$ cat src/rtl/note_envelope.sv
//------------------------------------------------------------------------------
// Module   : note_envelope
// Purpose  : Per-voice ADSR amplitude envelope applied to a raw sample stream.
// Revision : 1.0
//------------------------------------------------------------------------------
`default_nettype none

module note_envelope #(
    parameter int SAMPLE_WIDTH = 16,
    parameter int AMP_WIDTH    = 16
) (
    input  logic                           clk,
    input  logic                           reset,
    input  logic                           note_on,
    input  logic signed [SAMPLE_WIDTH-1:0] sample_in,
    input  logic                           sample_in_ready,
    input  logic        [AMP_WIDTH-1:0]    attack_step,
    input  logic        [AMP_WIDTH-1:0]    decay_step,
    input  logic        [AMP_WIDTH-1:0]    sustain_level,
    input  logic        [AMP_WIDTH-1:0]    release_step,
    output logic signed [SAMPLE_WIDTH-1:0] sample_out,
    output logic                           sample_out_ready,
    output logic        [AMP_WIDTH-1:0]    amp,
    output logic                           active
);

    localparam int PROD_WIDTH = SAMPLE_WIDTH + AMP_WIDTH + 1;
    localparam logic [AMP_WIDTH-1:0] c_amp_full = {AMP_WIDTH{1'b1}};

    typedef enum logic [2:0] {
        ST_IDLE    = 3'd0,
        ST_ATTACK  = 3'd1,
        ST_DECAY   = 3'd2,
        ST_SUSTAIN = 3'd3,
        ST_RELEASE = 3'd4
    } state_t;

    state_t                          r_state;
    state_t                          w_next_state;
    logic        [AMP_WIDTH-1:0]     r_amp;
    logic        [AMP_WIDTH-1:0]     w_next_amp;
    logic                            r_note_prev;
    logic signed [SAMPLE_WIDTH-1:0]  r_sample_out;
    logic                            r_sample_out_ready;

    logic                            w_rise;
    logic                            w_fall;
    logic        [AMP_WIDTH:0]       w_sum_attack;
    logic        [AMP_WIDTH:0]       w_diff_decay;
    logic        [AMP_WIDTH:0]       w_diff_release;
    logic signed [PROD_WIDTH-1:0]    w_product;
    logic                            w_unused_bits;

    assign w_rise = note_on & ~r_note_prev;
    assign w_fall = ~note_on & r_note_prev;

    // Extra top bit catches both saturation overflow and subtraction underflow
    assign w_sum_attack   = {1'b0, r_amp} + {1'b0, attack_step};
    assign w_diff_decay   = {1'b0, r_amp} - {1'b0, decay_step};
    assign w_diff_release = {1'b0, r_amp} - {1'b0, release_step};

    assign w_product = $signed(sample_in) * $signed({1'b0, r_amp});
    assign w_unused_bits = ^{w_product[PROD_WIDTH-1], w_product[AMP_WIDTH-1:0]};

    always_ff @(posedge clk or negedge reset) begin
        if (!reset) begin
            r_state     <= ST_IDLE;
            r_amp       <= '0;
            r_note_prev <= 1'b0;
        end else begin
            r_state     <= w_next_state;
            r_amp       <= w_next_amp;
            r_note_prev <= note_on;
        end
    end

    always_comb begin
        w_next_state = r_state;
        w_next_amp   = r_amp;

        if (sample_in_ready) begin
            case (r_state)
                ST_IDLE: begin
                    w_next_amp = '0;
                end
                ST_ATTACK: begin
                    if (w_sum_attack >= {1'b0, c_amp_full}) begin
                        w_next_amp   = c_amp_full;
                        w_next_state = ST_DECAY;
                    end else begin
                        w_next_amp = w_sum_attack[AMP_WIDTH-1:0];
                    end
                end
                ST_DECAY: begin
                    if (w_diff_decay[AMP_WIDTH] ||
                        (w_diff_decay[AMP_WIDTH-1:0] <= sustain_level)) begin
                        w_next_amp   = sustain_level;
                        w_next_state = ST_SUSTAIN;
                    end else begin
                        w_next_amp = w_diff_decay[AMP_WIDTH-1:0];
                    end
                end
                ST_SUSTAIN: begin
                    w_next_amp = sustain_level;
                end
                ST_RELEASE: begin
                    if (w_diff_release[AMP_WIDTH] ||
                        (w_diff_release[AMP_WIDTH-1:0] == '0)) begin
                        w_next_amp   = '0;
                        w_next_state = ST_IDLE;
                    end else begin
                        w_next_amp = w_diff_release[AMP_WIDTH-1:0];
                    end
                end
                default: begin
                    w_next_amp   = '0;
                    w_next_state = ST_IDLE;
                end
            endcase
        end

        // Key edges win over any threshold transition from the same cycle
        if (w_rise && (r_state == ST_IDLE || r_state == ST_RELEASE)) begin
            w_next_state = ST_ATTACK;
        end else if (w_fall && (r_state == ST_ATTACK || r_state == ST_DECAY ||
                                r_state == ST_SUSTAIN)) begin
            w_next_state = ST_RELEASE;
        end
    end

    always_ff @(posedge clk or negedge reset) begin
        if (!reset) begin
            r_sample_out       <= '0;
            r_sample_out_ready <= 1'b0;
        end else begin
            r_sample_out_ready <= sample_in_ready;
            if (sample_in_ready) begin
                r_sample_out <= w_product[SAMPLE_WIDTH+AMP_WIDTH-1:AMP_WIDTH];
            end
        end
    end

    assign sample_out       = r_sample_out;
    assign sample_out_ready = r_sample_out_ready;
    assign amp              = r_amp;
    assign active           = (r_state != ST_IDLE);

endmodule

`default_nettype wire

$ cat config.mk
export PLATFORM = ihp-sg13g2
export DESIGN_NAME = note_envelope
export DESIGN_NICKNAME = d
export VERILOG_FILES = /design/src/rtl/note_envelope.sv
export SDC_FILE = /design/constraint.sdc
export NUM_CORES = 1
export LEC_CHECK = 0
export ABC_CLOCK_PERIOD_IN_PS = 4230
export BUFFER_PORTS_ARGS = -buffer_cell sg13g2_buf_2
export CORE_ASPECT_RATIO = 1.1
export CORE_UTILIZATION = 66
export CTS_CLUSTER_DIAMETER = 50
export DETAILED_ROUTE_END_ITERATION = 16
export GPL_TIMING_DRIVEN = 0
export MAX_ROUTING_LAYER = Metal4
export PLACE_DENSITY = 0.85
export SYNTH_ARGS = -nofsm -noshare
export SYNTH_HDL_FRONTEND = slang
export SYNTH_SLANG_ARGS = --single-unit
$ cat constraint.sdc
create_clock -name clk -period 4.23 [get_ports clk]
set_clock_uncertainty 0.1 [all_clocks]
set_input_delay 0.2115 -clock clk [delete_from_list [all_inputs] [get_ports clk]]
set_output_delay 0.2115 -clock clk [all_outputs]
set_load 0.005 [all_outputs]
After elaboration in Yosys (flattened, before gate mapping)
Index checks and enable logic that the tools add are counted.
- register bits after elaboration: 37
- input bits: 84
- output and inout bits: 34
- logic and storage cells: 47
- $add $sub $neg: 3
- $mul: 1
- order comparisons: 2
- eq/ne operators: 8
- muxes and demuxes: 11
- bitwise logic cells: 4
- reductions and logical operators: 13
- operator list (operator ; count):
    $pmux 16 s4 ; 1
    $mux 16 ; 3
    $sub 16x16->17 ; 2
    $mul 16x17->32 ; 1
    $mux 3 ; 6
    $add 16x16->17 ; 1
    $ge 17x16->1 const B ; 1
    $le 16x16->1 ; 1
    $logic_not 16->1 ; 1
    $pmux 3 s4 ; 1
    $ne 4x3->1 const B ; 2
    $eq 3x2->1 const B ; 2
    $reduce_bool 3->1 ; 2
    $logic_or 1x1->1 ; 5
    $reduce_and 5->1 ; 1
    $ne 4x2->1 const B ; 1
    $eq 3x1->1 const B ; 1
    $eq 3x3->1 const B ; 1
    $logic_not 3->1 ; 1
    $ne 3x1->1 const B ; 1
    $and 1x1->1 ; 2
    $logic_and 1x1->1 ; 2
    $not 1->1 ; 2
    $reduce_or 2->1 ; 1

Longest topological paths before layout
Gate-level depths: netlist of run 1.
- depth in word-level cells: 8
- mapped depth: 35

Worst setup path after synthesis of run 1
OpenSTA, ideal clock, no wires.
- path kind: register -> register
- start point: register r_amp[5] (netlist: amp[5])
- end point: register r_sample_out[14] (netlist: sample_out[14])
- setup time: 0.122 ns
- arrival time: 3.679 ns
- required time: 4.008 ns
- slack: 0.329 ns
- cell stages (with the launch flop): 35
- path buffers: 7
- period minus slack after synthesis: 3.901 ns
- cells stage by stage: dfrbpq_1 -> buf_4 -> buf_8 -> buf_4 -> nand4_1 -> o21ai_1 -> buf_1 -> and2_1 -> buf_1 -> xnor2_1 -> nor2_1 -> xnor2_1 -> xnor2_1 -> xnor2_1 -> xnor2_1 -> mux2_1 -> a21o_1 -> a22oi_1 -> a21oi_1 -> o21ai_1 -> a21oi_2 -> nor3_2 -> nor3_1 -> o21ai_1 -> buf_4 -> a221oi_1 -> nor3_2 -> o21ai_1 -> buf_4 -> o21ai_1 -> nand4_1 -> nor4_2 -> nor3_1 -> xnor2_1 -> mux2_1
- cells in the longest elaborated chain, start to end: 1
- RTL lines (element ; RTL line ; text):
    start: declaration ; 40 ; logic [AMP_WIDTH-1:0] r_amp;
    start signal: assignment ; 72 ; r_amp <= w_next_amp;
    $mul 16x17->32 ; 62 ; assign w_product = $signed(sample_in) * $signed({1'b0, r_amp});
    end signal: assignment ; 138 ; r_sample_out <= w_product[SAMPLE_WIDTH+AMP_WIDTH-1:AMP_WIDTH];
    end: declaration ; 43 ; logic signed [SAMPLE_WIDTH-1:0] r_sample_out;
No other way between the ends.
A chain may end at the register's enable or synchronous reset.

Worst setup path in the final report of run 1
- start point: register r_amp[2] (netlist: amp[2])
- end point: register r_sample_out[14] (netlist: sample_out[14])
Same word-level chain as after synthesis.

==> tab_implementation.tex, run 1 <==
\begin{tabular}{lr}
\hline
Metric & Value \\
\hline
\multicolumn{2}{l}{\textbf{Cells and area}} \\
\quad Final \#Nets & 3111 \\
\quad Area occupied by registers & 1830 um2 \\
\quad Count of non-filler cells in the finished layout & 3028 \\
\quad Area Growth Syn to Fin & 17.4\% \\
\quad Number of diodes added for antenna fixing & 0 \\
\quad Layout cell share with drive strength beyond 1 & 12.8\% \\
\quad Fillers & 1803 \\
\quad Area occupied by multi-input gates & 23300 um2 \\
\multicolumn{2}{l}{\textbf{Setup path}} \\
\quad R2r worst-path depth & 35 \\
\quad Critical R2R Launch & amp[2] \\
\quad Setup crit start kind & flip-flop \\
\quad Max stage delay cell, worst path & sg13g2\_nor2\_1 \\
\quad CP Data Arrival Time & 4.91 ns \\
\quad Worst reg-to-reg setup slack & -0.71 ns \\
\quad Largest driver fanout on the critical path & 6 \\
\quad Kind of capture point of the worst setup path & flip-flop \\
\quad Critical setup path kind & flip-flop to flip-flop \\
\quad Terminus of the critical flop-to-flop path & sample\_out[14] \\
\quad Critical Path RT & 4.20 ns \\
\quad Buf+Inv Stages, Crit Path & 8 \\
\quad Crit path max-delay family & simple AND/OR/NAND/NOR gates \\
\quad Largest incremental delay on the critical path & 0.31 ns \\
\multicolumn{2}{l}{\textbf{CTS}} \\
\quad CTS root buf & sg13g2\_buf\_8 \\
\quad CTS H-tree depth & 3 \\
\quad TritonCTS clock tree & built \\
\quad Clock slew at reported path FFs & 0.03 ns \\
\quad Number of clock sinks & 37 \\
\quad Clock latency reported for the late side of the worst-skew pair & 0.18 ns \\
\quad Cts hold-fix bufs & 0 \\
\quad Maximum number of buffers from clock root to sink & 2 \\
\quad Number of buffers created by CTS & 9 \\
\multicolumn{2}{l}{\textbf{Place}} \\
\quad Gpl congestion & 0.751 \\
\quad Number of cells after detailed placement & 2792 \\
\quad I/O Buffers & 90 \\
\quad Pre-CTS worst setup slack & -0.985 ns \\
\quad HPWL after detailed placement & 61800 um \\
\multicolumn{2}{l}{\textbf{Logic synthesis}} \\
\quad Total of flip-flops plus latches after synthesis & 37 \\
\quad Share of the synthesized area in the top cell type & 20.6\% \\
\quad Xor/xnor share of the synthesized area & 26.8\% \\
\quad Synthesized-area fraction occupied by ao, oa, aoi and oai cells & 22.3\% \\
\quad Synth top area cells & sg13g2\_xnor2\_1, sg13g2\_nand2\_1, sg13g2\_o21ai\_1, sg13g2\_dfrbpq\_1, sg13g2\_a21oi\_1 \\
\quad Mean Syn Cell Area & 10.6 um2 \\
\quad Post-synthesis sequential area ratio & 6.62\% \\
\quad Simple-Gate Fraction of Synth Area & 32.6\% \\
\quad Multiplexer share of the synthesized area & 1.99\% \\
\quad Count of warnings emitted by yosys & 1 \\
\quad Dominant combinational cell family by area after synthesis & simple AND/OR/NAND/NOR gates \\
\quad Post-Syn Nets & 2673 \\
\quad Post-synthesis cell area & 27400 um2 \\
\quad Cell type with the highest aggregate area in the netlist & sg13g2\_xnor2\_1 \\
\quad Count of mapped cells out of synthesis & 2589 \\
\quad Distinct cell type count after synthesis & 36 \\
\multicolumn{2}{l}{\textbf{Hold path}} \\
\quad Worst Hold Endpoint & sample\_out\_ready \\
\quad Hold WC Path Type & input pin to flip-flop \\
\quad Number of cells traversed by the worst hold path & 1 \\
\quad Worst Hold Launch & sample\_in\_ready \\
\multicolumn{2}{l}{\textbf{Timing}} \\
\quad Tmin final & 4.94 ns \\
\quad Number of pins exceeding their max-slew limit in the final report & 0 \\
\quad Achievable frequency & 0.203 GHz \\
\quad Endpoints failing hold & 0 \\
\quad Total of endpoints with negative setup slack in the final report & 17 \\
\quad Max-fanout violation count & 0 \\
\quad Worst hold margin & 0.0440 ns \\
\quad Final worst-path setup slack & -0.708 ns \\
\quad Setup TNS Final & -5.27 ns \\
\quad Post-route clock period utilization & 117\% \\
\quad Relative max-transition margin & 84.7\% \\
\quad Unrepaired setup endpoints after global routing & true \\
\quad Measured slew at the worst slew-check pin & 0.383 ns \\
\multicolumn{2}{l}{\textbf{GRT}} \\
\quad Via count of the first global-routing pass & 17700 \\
\quad Initial antenna violation count & 0 \\
\quad Largest net degree at the start of global routing & 9 \\
\quad Overflow after GRT & 0 \\
\quad Overall fraction of global-route tracks in use & 24.3\% \\
\quad Global-route wire length before repair & 119000 um \\
\multicolumn{2}{l}{\textbf{Die}} \\
\quad Chip width & 229 um \\
\quad Well-Tap Cells & 0 \\
\quad Overall die height & 249 um \\
\quad Core Box Area & 41000 um2 \\
\quad Initial Utilization & 66.7\% \\
\quad Number of core rows & 56 \\
\quad Die Footprint & 57000 um2 \\
\quad I/O pin count & 118 \\
\multicolumn{2}{l}{\textbf{Detailed routing}} \\
\quad Routed length on Metal2 & 34800 um \\
\quad Detailed-route wire length & 84700 um \\
\quad Mean number of vias per cell & 6.90 \\
\quad Starting DRC count in detailed routing & 2794 \\
\quad Wire length on Metal4 & 16600 um \\
\quad Average detailed-routed wire length per instance & 28.0 um \\
\quad Total DRC errors in the routed layout & 0 \\
\quad Total via count after detailed routing & 20900 \\
\quad Routed length on Metal3 & 33400 um \\
\quad First-pass detailed-route iteration total & 6 \\
\quad Count of antenna-violating nets left after detailed routing & 0 \\
\multicolumn{2}{l}{\textbf{Outcome}} \\
\quad Failing checks & setup timing \\
\quad Run status & finished, violations left \\
\multicolumn{2}{l}{\textbf{Job}} \\
\quad Max-capacitance violation count & 0 \\
\hline
\end{tabular}
state kept, by name, summed over array words and instances (netlist names):
name / flops
sample_out: 16
amp: 16
r_state: 3
r_note_prev: 1
sample_out_ready: 1
logic make-up (layout without fill, tap and decap cells):
logic type / count (synthesis) / in the layout
AND/OR/NAND/NOR: 1082 / 1082
AO/OA/AOI/OAI: 615 / 615
XOR/XNOR: 506 / 506
buffers and inverters: 319 / 758
flip-flops: 37 / 37
multiplexers: 30 / 30
Yosys cell counts, drive strengths merged:
master	count
a22oi	59
xnor2	389
nor4	9
inv	91
or2	74
and2	87
nand3b	6
nand3	51
xor2	117
nand4	38
and3	12
nand2	433
nand2b	68
nor3	53
or4	3
o21ai	273
nor2b	46
a221oi	38
a21o	52
or3	4
and4	3
a21oi	193
mux2	30
nor2	195
buf	228
dfrbpq	37
cells in the final DEF (no fill, tap or decap), types with 51 or more instances in the layout:
cell type	netlist	layout
sg13g2_a22oi_1	59	59
sg13g2_nand2_1	429	411
sg13g2_o21ai_1	273	273
sg13g2_a21oi_1	188	160
sg13g2_nor2_1	193	183
sg13g2_nand3_1	51	51
sg13g2_xor2_1	117	117
sg13g2_and2_1	87	84
sg13g2_nand2b_1	68	67
sg13g2_a21o_1	52	52
sg13g2_or2_1	74	74
sg13g2_buf_1	141	384
sg13g2_xnor2_1	389	389
sg13g2_inv_1	91	90
sg13g2_buf_2	55	190
timing repair:
item | in CTS | in global routing
setup endpoints to repair | 30 | 29
resized for setup | 184 | 67
gates cloned | 0 | 0
pin swaps | 121 | 73
setup buffers | 148 | 92
per-layer routing:
layer | GRT usage (%) | vias to the layer above | share of wire (%)
Metal5 | - | - | 0
Metal1 | - | 9421 | -
Metal2 | 43.0 | 9140 | 41
Metal4 | 4.70 | 0 | 20
Metal3 | 25.1 | 2325 | 39
area by class of cell:
cell class                      instances  share of cell area (%)
Multi-Input combinational cell       2233                    72.5
Clock buffer                            9                   0.660
Buffer                                214                    6.87
Clock inverter                          3                  0.0508
Sequential cell                        37                    5.70
Timing Repair Buffer                  441                    12.6
Inverter                               91                    1.56
through the flow:
stage	instance area, um2	util (%)
2_1_floorplan	27400	-
3_3_place_gp	28200	68.7
3_5_place_dp	29000	70.7
4_1_cts	31100	75.9
5_1_grt	32100	78.3
6_report	32100	78.3
worst max path at each step:
stage          startpoint        endpoint  slack (ns)  cells after the start
6_report           amp[2]  sample_out[14]       -0.71                     35
5_1_grt            amp[2]  sample_out[14]       -0.80                     35
4_1_cts            amp[9]  sample_out[14]        -0.1                     31
3_5_place_dp       amp[7]  sample_out[14]       -0.98                     33
3_3_place_gp       amp[7]  sample_out[14]       -0.54                     32
2_1_floorplan      amp[5]  sample_out[14]        0.33                     34
Power of run 1 is left out: the tool's default activity adds up to more than one toggle a clock period on the data nets, which glitch-free logic cannot reach.
==> run 2, diff against run 1 <==
==> config.mk (replaced) <==
export PLATFORM = ihp-sg13g2
export DESIGN_NAME = note_envelope
export DESIGN_NICKNAME = d
export VERILOG_FILES = /design/src/rtl/note_envelope.sv
export SDC_FILE = /design/constraint.sdc
export NUM_CORES = 1
export LEC_CHECK = 0
export ABC_CLOCK_PERIOD_IN_PS = 5900
export BUFFER_PORTS_ARGS = -buffer_cell sg13g2_buf_2
export CORE_ASPECT_RATIO = 1.1
export CORE_UTILIZATION = 70
export CTS_CLUSTER_DIAMETER = 50
export DETAILED_ROUTE_END_ITERATION = 16
export GPL_TIMING_DRIVEN = 0
export MAX_ROUTING_LAYER = Metal4
export PLACE_DENSITY = 0.89
export SETUP_SLACK_MARGIN = 0.5
export SYNTH_ARGS = -nofsm -noshare
export SYNTH_HDL_FRONTEND = slang
export SYNTH_SLANG_ARGS = --single-unit
==> constraint.sdc (replaced) <==
create_clock -name clk -period 5.9 [get_ports clk]
set_clock_uncertainty 0.1 [all_clocks]
set_input_delay 0.295 -clock clk [delete_from_list [all_inputs] [get_ports clk]]
set_output_delay 0.295 -clock clk [all_outputs]
set_load 0.005 [all_outputs]
==> run 2 against run 1 <==
The run now ends clean; global-route usage shrank 0.49 points; register-to-register slack gained 1.5 ns; via count shrank 11%; non-clock buffer count shrank 216; maximum frequency shrank 2.6%; die area shrank 4.9%; utilization shrank 2.0 points; worst hold slack gained 0.074 ns; sequential share of layout area grew 0.49 points; count of clock-buffer cells in the layout is the same.
==> tab_implementation.tex, run 2 (synthesis gave the netlist of run 1 again) <==
\begin{tabular}{lr}
\hline
Metric & Value \\
\hline
\multicolumn{2}{l}{\textbf{Die}} \\
\quad Chip width & 224 um (was 229 um) \\
\quad Core Box Area & 38400 um2 (was 41000 um2) \\
\quad Die Footprint & 54200 um2 (was 57000 um2) \\
\quad Overall die height & 242 um (was 249 um) \\
\quad Initial Utilization & 71.3\% (was 66.7\%) \\
\quad Well-Tap Cells & 0 (unchanged) \\
\quad Number of core rows & 54 (was 56) \\
\quad I/O pin count & 118 (unchanged) \\
\multicolumn{2}{l}{\textbf{Timing}} \\
\quad Measured slew at the worst slew-check pin & 0.383 ns (about the same) \\
\quad Post-route clock period utilization & 85.9\% (was 117\%) \\
\quad Number of pins exceeding their max-slew limit in the final report & 0 (unchanged) \\
\quad Relative max-transition margin & 84.7\% (about the same) \\
\quad Total of endpoints with negative setup slack in the final report & 0 (was 17) \\
\quad Max-fanout violation count & 0 (unchanged) \\
\quad Endpoints failing hold & 0 (unchanged) \\
\quad Achievable frequency & 0.197 GHz (was 0.203 GHz) \\
\quad Unrepaired setup endpoints after global routing & false (was true) \\
\quad Setup TNS Final & 0 ns (was -5.27 ns) \\
\quad Tmin final & 5.07 ns (was 4.94 ns) \\
\multicolumn{2}{l}{\textbf{Detailed routing}} \\
\quad Average detailed-routed wire length per instance & 25.6 um (was 28.0 um) \\
\quad Total DRC errors in the routed layout & 0 (unchanged) \\
\quad Starting DRC count in detailed routing & 1955 (was 2794) \\
\quad First-pass detailed-route iteration total & 5 (was 6) \\
\quad Mean number of vias per cell & 6.63 (was 6.90) \\
\quad Total via count after detailed routing & 18700 (was 20900) \\
\quad Count of antenna-violating nets left after detailed routing & 0 (unchanged) \\
\quad Detailed-route wire length & 72000 um (was 84700 um) \\
\multicolumn{2}{l}{\textbf{Cells and area}} \\
\quad Final Util & 76.3\% (was 78.3\%) \\
\quad Layout cell share with drive strength beyond 1 & 7.47\% (was 12.8\%) \\
\quad Most frequent cells in the layout & sg13g2\_nand2\_1, sg13g2\_xnor2\_1, sg13g2\_o21ai\_1 (was sg13g2\_nand2\_1, sg13g2\_xnor2\_1, sg13g2\_buf\_1) \\
\quad Commonest non-fill, non-tap cell in the layout & sg13g2\_nand2\_1 (unchanged) \\
\quad Area Growth Syn to Fin & 7.10\% (was 17.4\%) \\
\quad Post-route design area & 29300 um2 (was 32100 um2) \\
\quad Final \#Nets & 2895 (was 3111) \\
\quad Number of diodes added for antenna fixing & 0 (unchanged) \\
\multicolumn{2}{l}{\textbf{Place}} \\
\quad HPWL after detailed placement & 61600 um (was 61800 um) \\
\quad Gpl congestion & 0.735 (was 0.751) \\
\quad I/O Buffers & 90 (unchanged) \\
\quad Area post-placement & 29000 um2 (about the same) \\
\multicolumn{2}{l}{\textbf{CTS}} \\
\quad Clock slew at reported path FFs & 0.03 ns (about the same) \\
\quad CTS H-tree depth & 3 (unchanged) \\
\quad Number of clock sinks & 37 (unchanged) \\
\quad Number of buffers created by CTS & 9 (unchanged) \\
\quad Maximum number of buffers from clock root to sink & 2 (unchanged) \\
\quad Clock latency reported for the late side of the worst-skew pair & 0.18 ns (about the same) \\
\quad TritonCTS clock tree & built (unchanged) \\
\quad Cts hold-fix bufs & 0 (unchanged) \\
\quad CTS root buf & sg13g2\_buf\_8 (unchanged) \\
\multicolumn{2}{l}{\textbf{Setup path}} \\
\quad Kind of capture point of the worst setup path & flip-flop (unchanged) \\
\quad Launching instance or port of the critical path & amp[2] (unchanged) \\
\quad Setup crit start kind & flip-flop (unchanged) \\
\quad Crit path top cell by count & sg13g2\_xnor2\_1 \\
\quad Largest incremental delay on the critical path & 0.23 ns (was 0.31 ns) \\
\quad CP Data Arrival Time & 5.03 ns (was 4.91 ns) \\
\quad R2r worst-path depth & 35 (unchanged) \\
\quad Worst reg-to-reg setup slack & 0.83 ns (was -0.71 ns) \\
\quad Largest driver fanout on the critical path & 8 (was 6) \\
\quad Critical R2R Launch & amp[2] (unchanged) \\
\quad Critical Path RT & 5.86 ns (was 4.20 ns) \\
\quad Critical setup path kind & flip-flop to flip-flop (unchanged) \\
\quad Max stage delay cell, worst path & sg13g2\_dfrbpq\_1 (was sg13g2\_nor2\_1) \\
\multicolumn{2}{l}{\textbf{GRT}} \\
\quad Largest net degree at the start of global routing & 9 (unchanged) \\
\quad Overall fraction of global-route tracks in use & 23.8\% (was 24.3\%) \\
\quad Initial antenna violation count & 0 (unchanged) \\
\quad Overflow after GRT & 0 (unchanged) \\
\quad Global-route wire length before repair & 110000 um (was 119000 um) \\
\quad Via count of the first global-routing pass & 17100 (was 17700) \\
\multicolumn{2}{l}{\textbf{Hold path}} \\
\quad Number of cells traversed by the worst hold path & 1 (unchanged) \\
\quad Worst Hold Launch & sample\_in\_ready (unchanged) \\
\quad Hold WC Path Type & input pin to flip-flop (unchanged) \\
\multicolumn{2}{l}{\textbf{Outcome}} \\
\quad Run status & complete, no violations (was finished, violations left) \\
\multicolumn{2}{l}{\textbf{Job}} \\
\quad Max-capacitance violation count & 0 (unchanged) \\
\hline
\end{tabular}
run 2: path summary, 6_finish.rpt:
| kind | end |
|---|---|
| worst max-delay path | sample_out[14] |
| worst min-delay path | sample_out_ready |
| worst max register to register | sample_out[14] |
| worst min register to register | sample_out[12] |
| max in group asynchronous | sample_out[7] |
| min in group asynchronous | amp[10] |
run 2: area by class of cell:
type	instances	area [um2]
multi-input cells	2233	22900
clock buffers	9	212
clock inverters	3	16.3
fillers	1921	9090
plain buffers	228	2130
inverters	91	495
flip-flops and latches	37	1810
repair buffers	211	1710
run 2: worst max-delay path: cells and delay by family (launching register included):
kind	cells	cell delay (ns)
AOI/OAI and AO/OA	9	1.09
xor gates and xnor gates	9	1.39
buffers and inverters	8	1.10
DFF	1	0.23
muxes	1	0.11
and+or+nand+nor	8	0.89
run 2: stage by stage:
| stage | hold WS [ns] | worst slack (ns) | std cells |
|---|---|---|---|
| 4_1_cts | 0.100 | 0.707 | 2802 |
| 5_1_grt | 0.0889 | 0.494 | 2812 |
| 6_report | 0.118 | 0.833 | 2812 |
| 3_3_place_gp | 0.176 | 1.14 | 2679 |
| 2_1_floorplan | 0.175 | 1.92 | 2589 |
| 3_5_place_dp | 0.180 | 0.634 | 2790 |
run 2: metal layers:
metal   share of wire (%)  wire length (um)  global-route usage [%]  vias up
Metal1                  -                 -                       -     9008
Metal5                  0                 0                       -        -
Metal2                 44             31500                    41.4     8201
Metal4                 15             10600                    4.59        0
Metal3                 42             29900                    25.1     1447
run 2: repair_timing:
item	4_1_cts	5_1_grt
setup endpoints to repair	0	5
setup buffers	0	10
resized for setup	0	6
Power of run 2 is left out for the same reason.
==> run 3, diff against run 2 <==
--- a/config.mk
+++ b/config.mk
@@ -7,13 +7,13 @@
 export LEC_CHECK = 0
 export ABC_CLOCK_PERIOD_IN_PS = 5900
 export BUFFER_PORTS_ARGS = -buffer_cell sg13g2_buf_2
+export CAP_MARGIN = 10
 export CORE_ASPECT_RATIO = 1.1
-export CORE_UTILIZATION = 70
+export CORE_UTILIZATION = 45
 export CTS_CLUSTER_DIAMETER = 50
 export DETAILED_ROUTE_END_ITERATION = 16
 export GPL_TIMING_DRIVEN = 0
 export MAX_ROUTING_LAYER = Metal4
-export PLACE_DENSITY = 0.89
 export SETUP_SLACK_MARGIN = 0.5
 export SYNTH_ARGS = -nofsm -noshare
 export SYNTH_HDL_FRONTEND = slang
==> run 3 against run 2 <==
Count of clock-buffer cells in the layout stayed put; via count down 3.4%; routed wire length is 4.6% higher; global-route usage decreased by 7.0 points; highest routed layer unchanged; sequential share of layout area hardly changed; first-iteration DRC count decreased by 41%; critical path depth decreased by 1; worst hold slack is essentially flat; worst setup slack improved by 0.070 ns.
==> tab_implementation.tex, run 3 (synthesis gave the netlist of run 1 again) <==
\begin{tabular}{lr}
\hline
Metric & Value \\
\hline
\multicolumn{2}{l}{\textbf{Outcome}} \\
\quad Run status & complete, no violations (unchanged) \\
\multicolumn{2}{l}{\textbf{Timing}} \\
\quad Endpoints failing hold & 0 (unchanged) \\
\quad Total of endpoints with negative setup slack in the final report & 0 (unchanged) \\
\quad Measured slew at the worst slew-check pin & 0.347 ns (was 0.383 ns) \\
\quad Setup TNS Final & 0 ns (unchanged) \\
\quad Number of pins exceeding their max-slew limit in the final report & 0 (unchanged) \\
\quad Unrepaired setup endpoints after global routing & false (unchanged) \\
\quad Final worst-path setup slack & 0.904 ns (was 0.833 ns) \\
\quad Relative max-transition margin & 86.2\% (was 84.7\%) \\
\quad Achievable frequency & 0.200 GHz (was 0.197 GHz) \\
\quad Tmin final & 5.00 ns (was 5.07 ns) \\
\quad Post-route clock period utilization & 84.7\% (was 85.9\%) \\
\quad Max-fanout violation count & 0 (unchanged) \\
\multicolumn{2}{l}{\textbf{CTS}} \\
\quad CTS H-tree depth & 3 (unchanged) \\
\quad CTS root buf & sg13g2\_buf\_8 (unchanged) \\
\quad Clock latency reported for the late side of the worst-skew pair & 0.18 ns (about the same) \\
\quad TritonCTS clock tree & built (unchanged) \\
\quad Number of clock sinks & 37 (unchanged) \\
\quad Maximum number of buffers from clock root to sink & 2 (unchanged) \\
\quad Number of buffers created by CTS & 9 (unchanged) \\
\quad Clock slew at reported path FFs & 0.03 ns (about the same) \\
\multicolumn{2}{l}{\textbf{Place}} \\
\quad HPWL after detailed placement & 65200 um (was 61600 um) \\
\quad I/O Buffers & 90 (unchanged) \\
\quad Gpl congestion & 0.667 (was 0.735) \\
\quad Pre-CTS worst setup slack & 0.496 ns (was 0.634 ns) \\
\multicolumn{2}{l}{\textbf{Die}} \\
\quad Number of core rows & 68 (was 54) \\
\quad Core Box Area & 60300 um2 (was 38400 um2) \\
\quad I/O pin count & 118 (unchanged) \\
\quad Well-Tap Cells & 0 (unchanged) \\
\quad Chip width & 270 um (was 224 um) \\
\quad Initial Utilization & 45.4\% (was 71.3\%) \\
\quad Overall die height & 294 um (was 242 um) \\
\quad Die Footprint & 79300 um2 (was 54200 um2) \\
\multicolumn{2}{l}{\textbf{Cells and area}} \\
\quad Area occupied by multi-input gates & 22900 um2 (about the same) \\
\quad Area occupied by registers & 1810 um2 (unchanged) \\
\quad Number of diodes added for antenna fixing & 0 (unchanged) \\
\quad Final \#Nets & 2899 (was 2895) \\
\quad Layout cell share with drive strength beyond 1 & 7.63\% (was 7.47\%) \\
\quad Fillers & 3929 (was 1921) \\
\quad Commonest non-fill, non-tap cell in the layout & sg13g2\_nand2\_1 (unchanged) \\
\quad Most frequent cells in the layout & sg13g2\_nand2\_1, sg13g2\_xnor2\_1, sg13g2\_o21ai\_1 (unchanged) \\
\quad Area Growth Syn to Fin & 7.22\% (was 7.10\%) \\
\multicolumn{2}{l}{\textbf{Detailed routing}} \\
\quad Starting DRC count in detailed routing & 1147 (was 1955) \\
\quad Detailed-route wire length & 75300 um (was 72000 um) \\
\quad Count of antenna-violating nets left after detailed routing & 0 (unchanged) \\
\quad Total DRC errors in the routed layout & 0 (unchanged) \\
\quad Total via count after detailed routing & 18000 (was 18700) \\
\quad Average detailed-routed wire length per instance & 26.7 um (was 25.6 um) \\
\quad First-pass detailed-route iteration total & 5 (unchanged) \\
\quad Mean number of vias per cell & 6.40 (was 6.63) \\
\multicolumn{2}{l}{\textbf{Setup path}} \\
\quad Crit path top cell by count & sg13g2\_xnor2\_1 (unchanged) \\
\quad Worst reg-to-reg setup slack & 0.90 ns (was 0.83 ns) \\
\quad Critical Path RT & 5.87 ns (was 5.86 ns) \\
\quad Max stage delay cell, worst path & sg13g2\_nand4\_1 (was sg13g2\_dfrbpq\_1) \\
\quad Largest driver fanout on the critical path & 8 (unchanged) \\
\quad Largest incremental delay on the critical path & 0.22 ns (was 0.23 ns) \\
\quad Kind of capture point of the worst setup path & flip-flop (unchanged) \\
\quad Critical setup path kind & flip-flop to flip-flop (unchanged) \\
\quad CP Data Arrival Time & 4.97 ns (was 5.03 ns) \\
\quad Setup crit start kind & flip-flop (unchanged) \\
\multicolumn{2}{l}{\textbf{Job}} \\
\quad Max-capacitance violation count & 0 (unchanged) \\
\multicolumn{2}{l}{\textbf{GRT}} \\
\quad Via count of the first global-routing pass & 17000 (was 17100) \\
\quad Global-route wire length before repair & 113000 um (was 110000 um) \\
\quad Initial antenna violation count & 0 (unchanged) \\
\quad Largest net degree at the start of global routing & 9 (unchanged) \\
\quad Overflow after GRT & 0 (unchanged) \\
\quad Overall fraction of global-route tracks in use & 16.8\% (was 23.8\%) \\
\multicolumn{2}{l}{\textbf{Hold path}} \\
\quad Hold WC Path Type & input pin to flip-flop (unchanged) \\
\hline
\end{tabular}
-- run 3: changes by cell type in the layout (fill, tap and decap cells not counted), sizes merged --
cell	change
buf	+4
-- run 3: final cells by class --
cell class	count	share of cell area [%]
inverters	91	1.69
clock inverters	3	0.0556
flip-flops and latches	37	6.18
plain buffers	228	7.28
clock buffers	9	0.723
repair buffers	215	5.94
multi-input cells	2233	78.1
-- run 3: metal layers --
metal / global-route usage [%] / wire (um)
Metal5: - / 0
Metal2: 28.7 / 34600
Metal3: 19.7 / 33500
Metal4: 1.23 / 7120
-- run 3: per-stage QoR --
step / hold WS (ns) / std cells / area, um2 / utilization, %
2_1_floorplan: 0.175 / 2589 / 27400 / -
3_3_place_gp: 0.177 / 2679 / 28200 / 46.7
3_5_place_dp: 0.181 / 2791 / 29000 / 48.1
4_1_cts: 0.100 / 2803 / 29200 / 48.5
5_1_grt: 0.0929 / 2816 / 29400 / 48.7
6_report: 0.118 / 2816 / 29400 / 48.7
-- run 3: what timing repair did --
| item | CTS | global route |
|---|---|---|
| resized for setup | 1 | 10 |
| pin swaps | 0 | 9 |
| endpoints found under the setup margin | 1 | 5 |
| hold buffers | 0 | 0 |
| setup buffers | 0 | 13 |
| hold endpoints to repair | 0 | 0 |
-- run 3: path summary, 6_finish.rpt --
path,from,end,cells after the start
setup reg to reg,amp[7],sample_out[14],34
min in group asynchronous,reset,sample_out[9],2
hold / removal,sample_in_ready,sample_out_ready,1
hold reg to reg,sample_out[15],sample_out[15],2
max in group asynchronous,reset,amp[7],3
setup / recovery,amp[7],sample_out[14],34
-- run 3: worst max-delay path: cells and delay by family (launching register included) --
kind                   cells  cell delay, ns
AND/OR/NAND/NOR           10            1.28
AO/OA/AOI/OAI              9            1.16
buffers and inverters      8            1.11
XOR/XNOR                   6            0.91
flip-flops                 1            0.20
multiplexers               1            0.11
Power of run 3 is left out for the same reason.
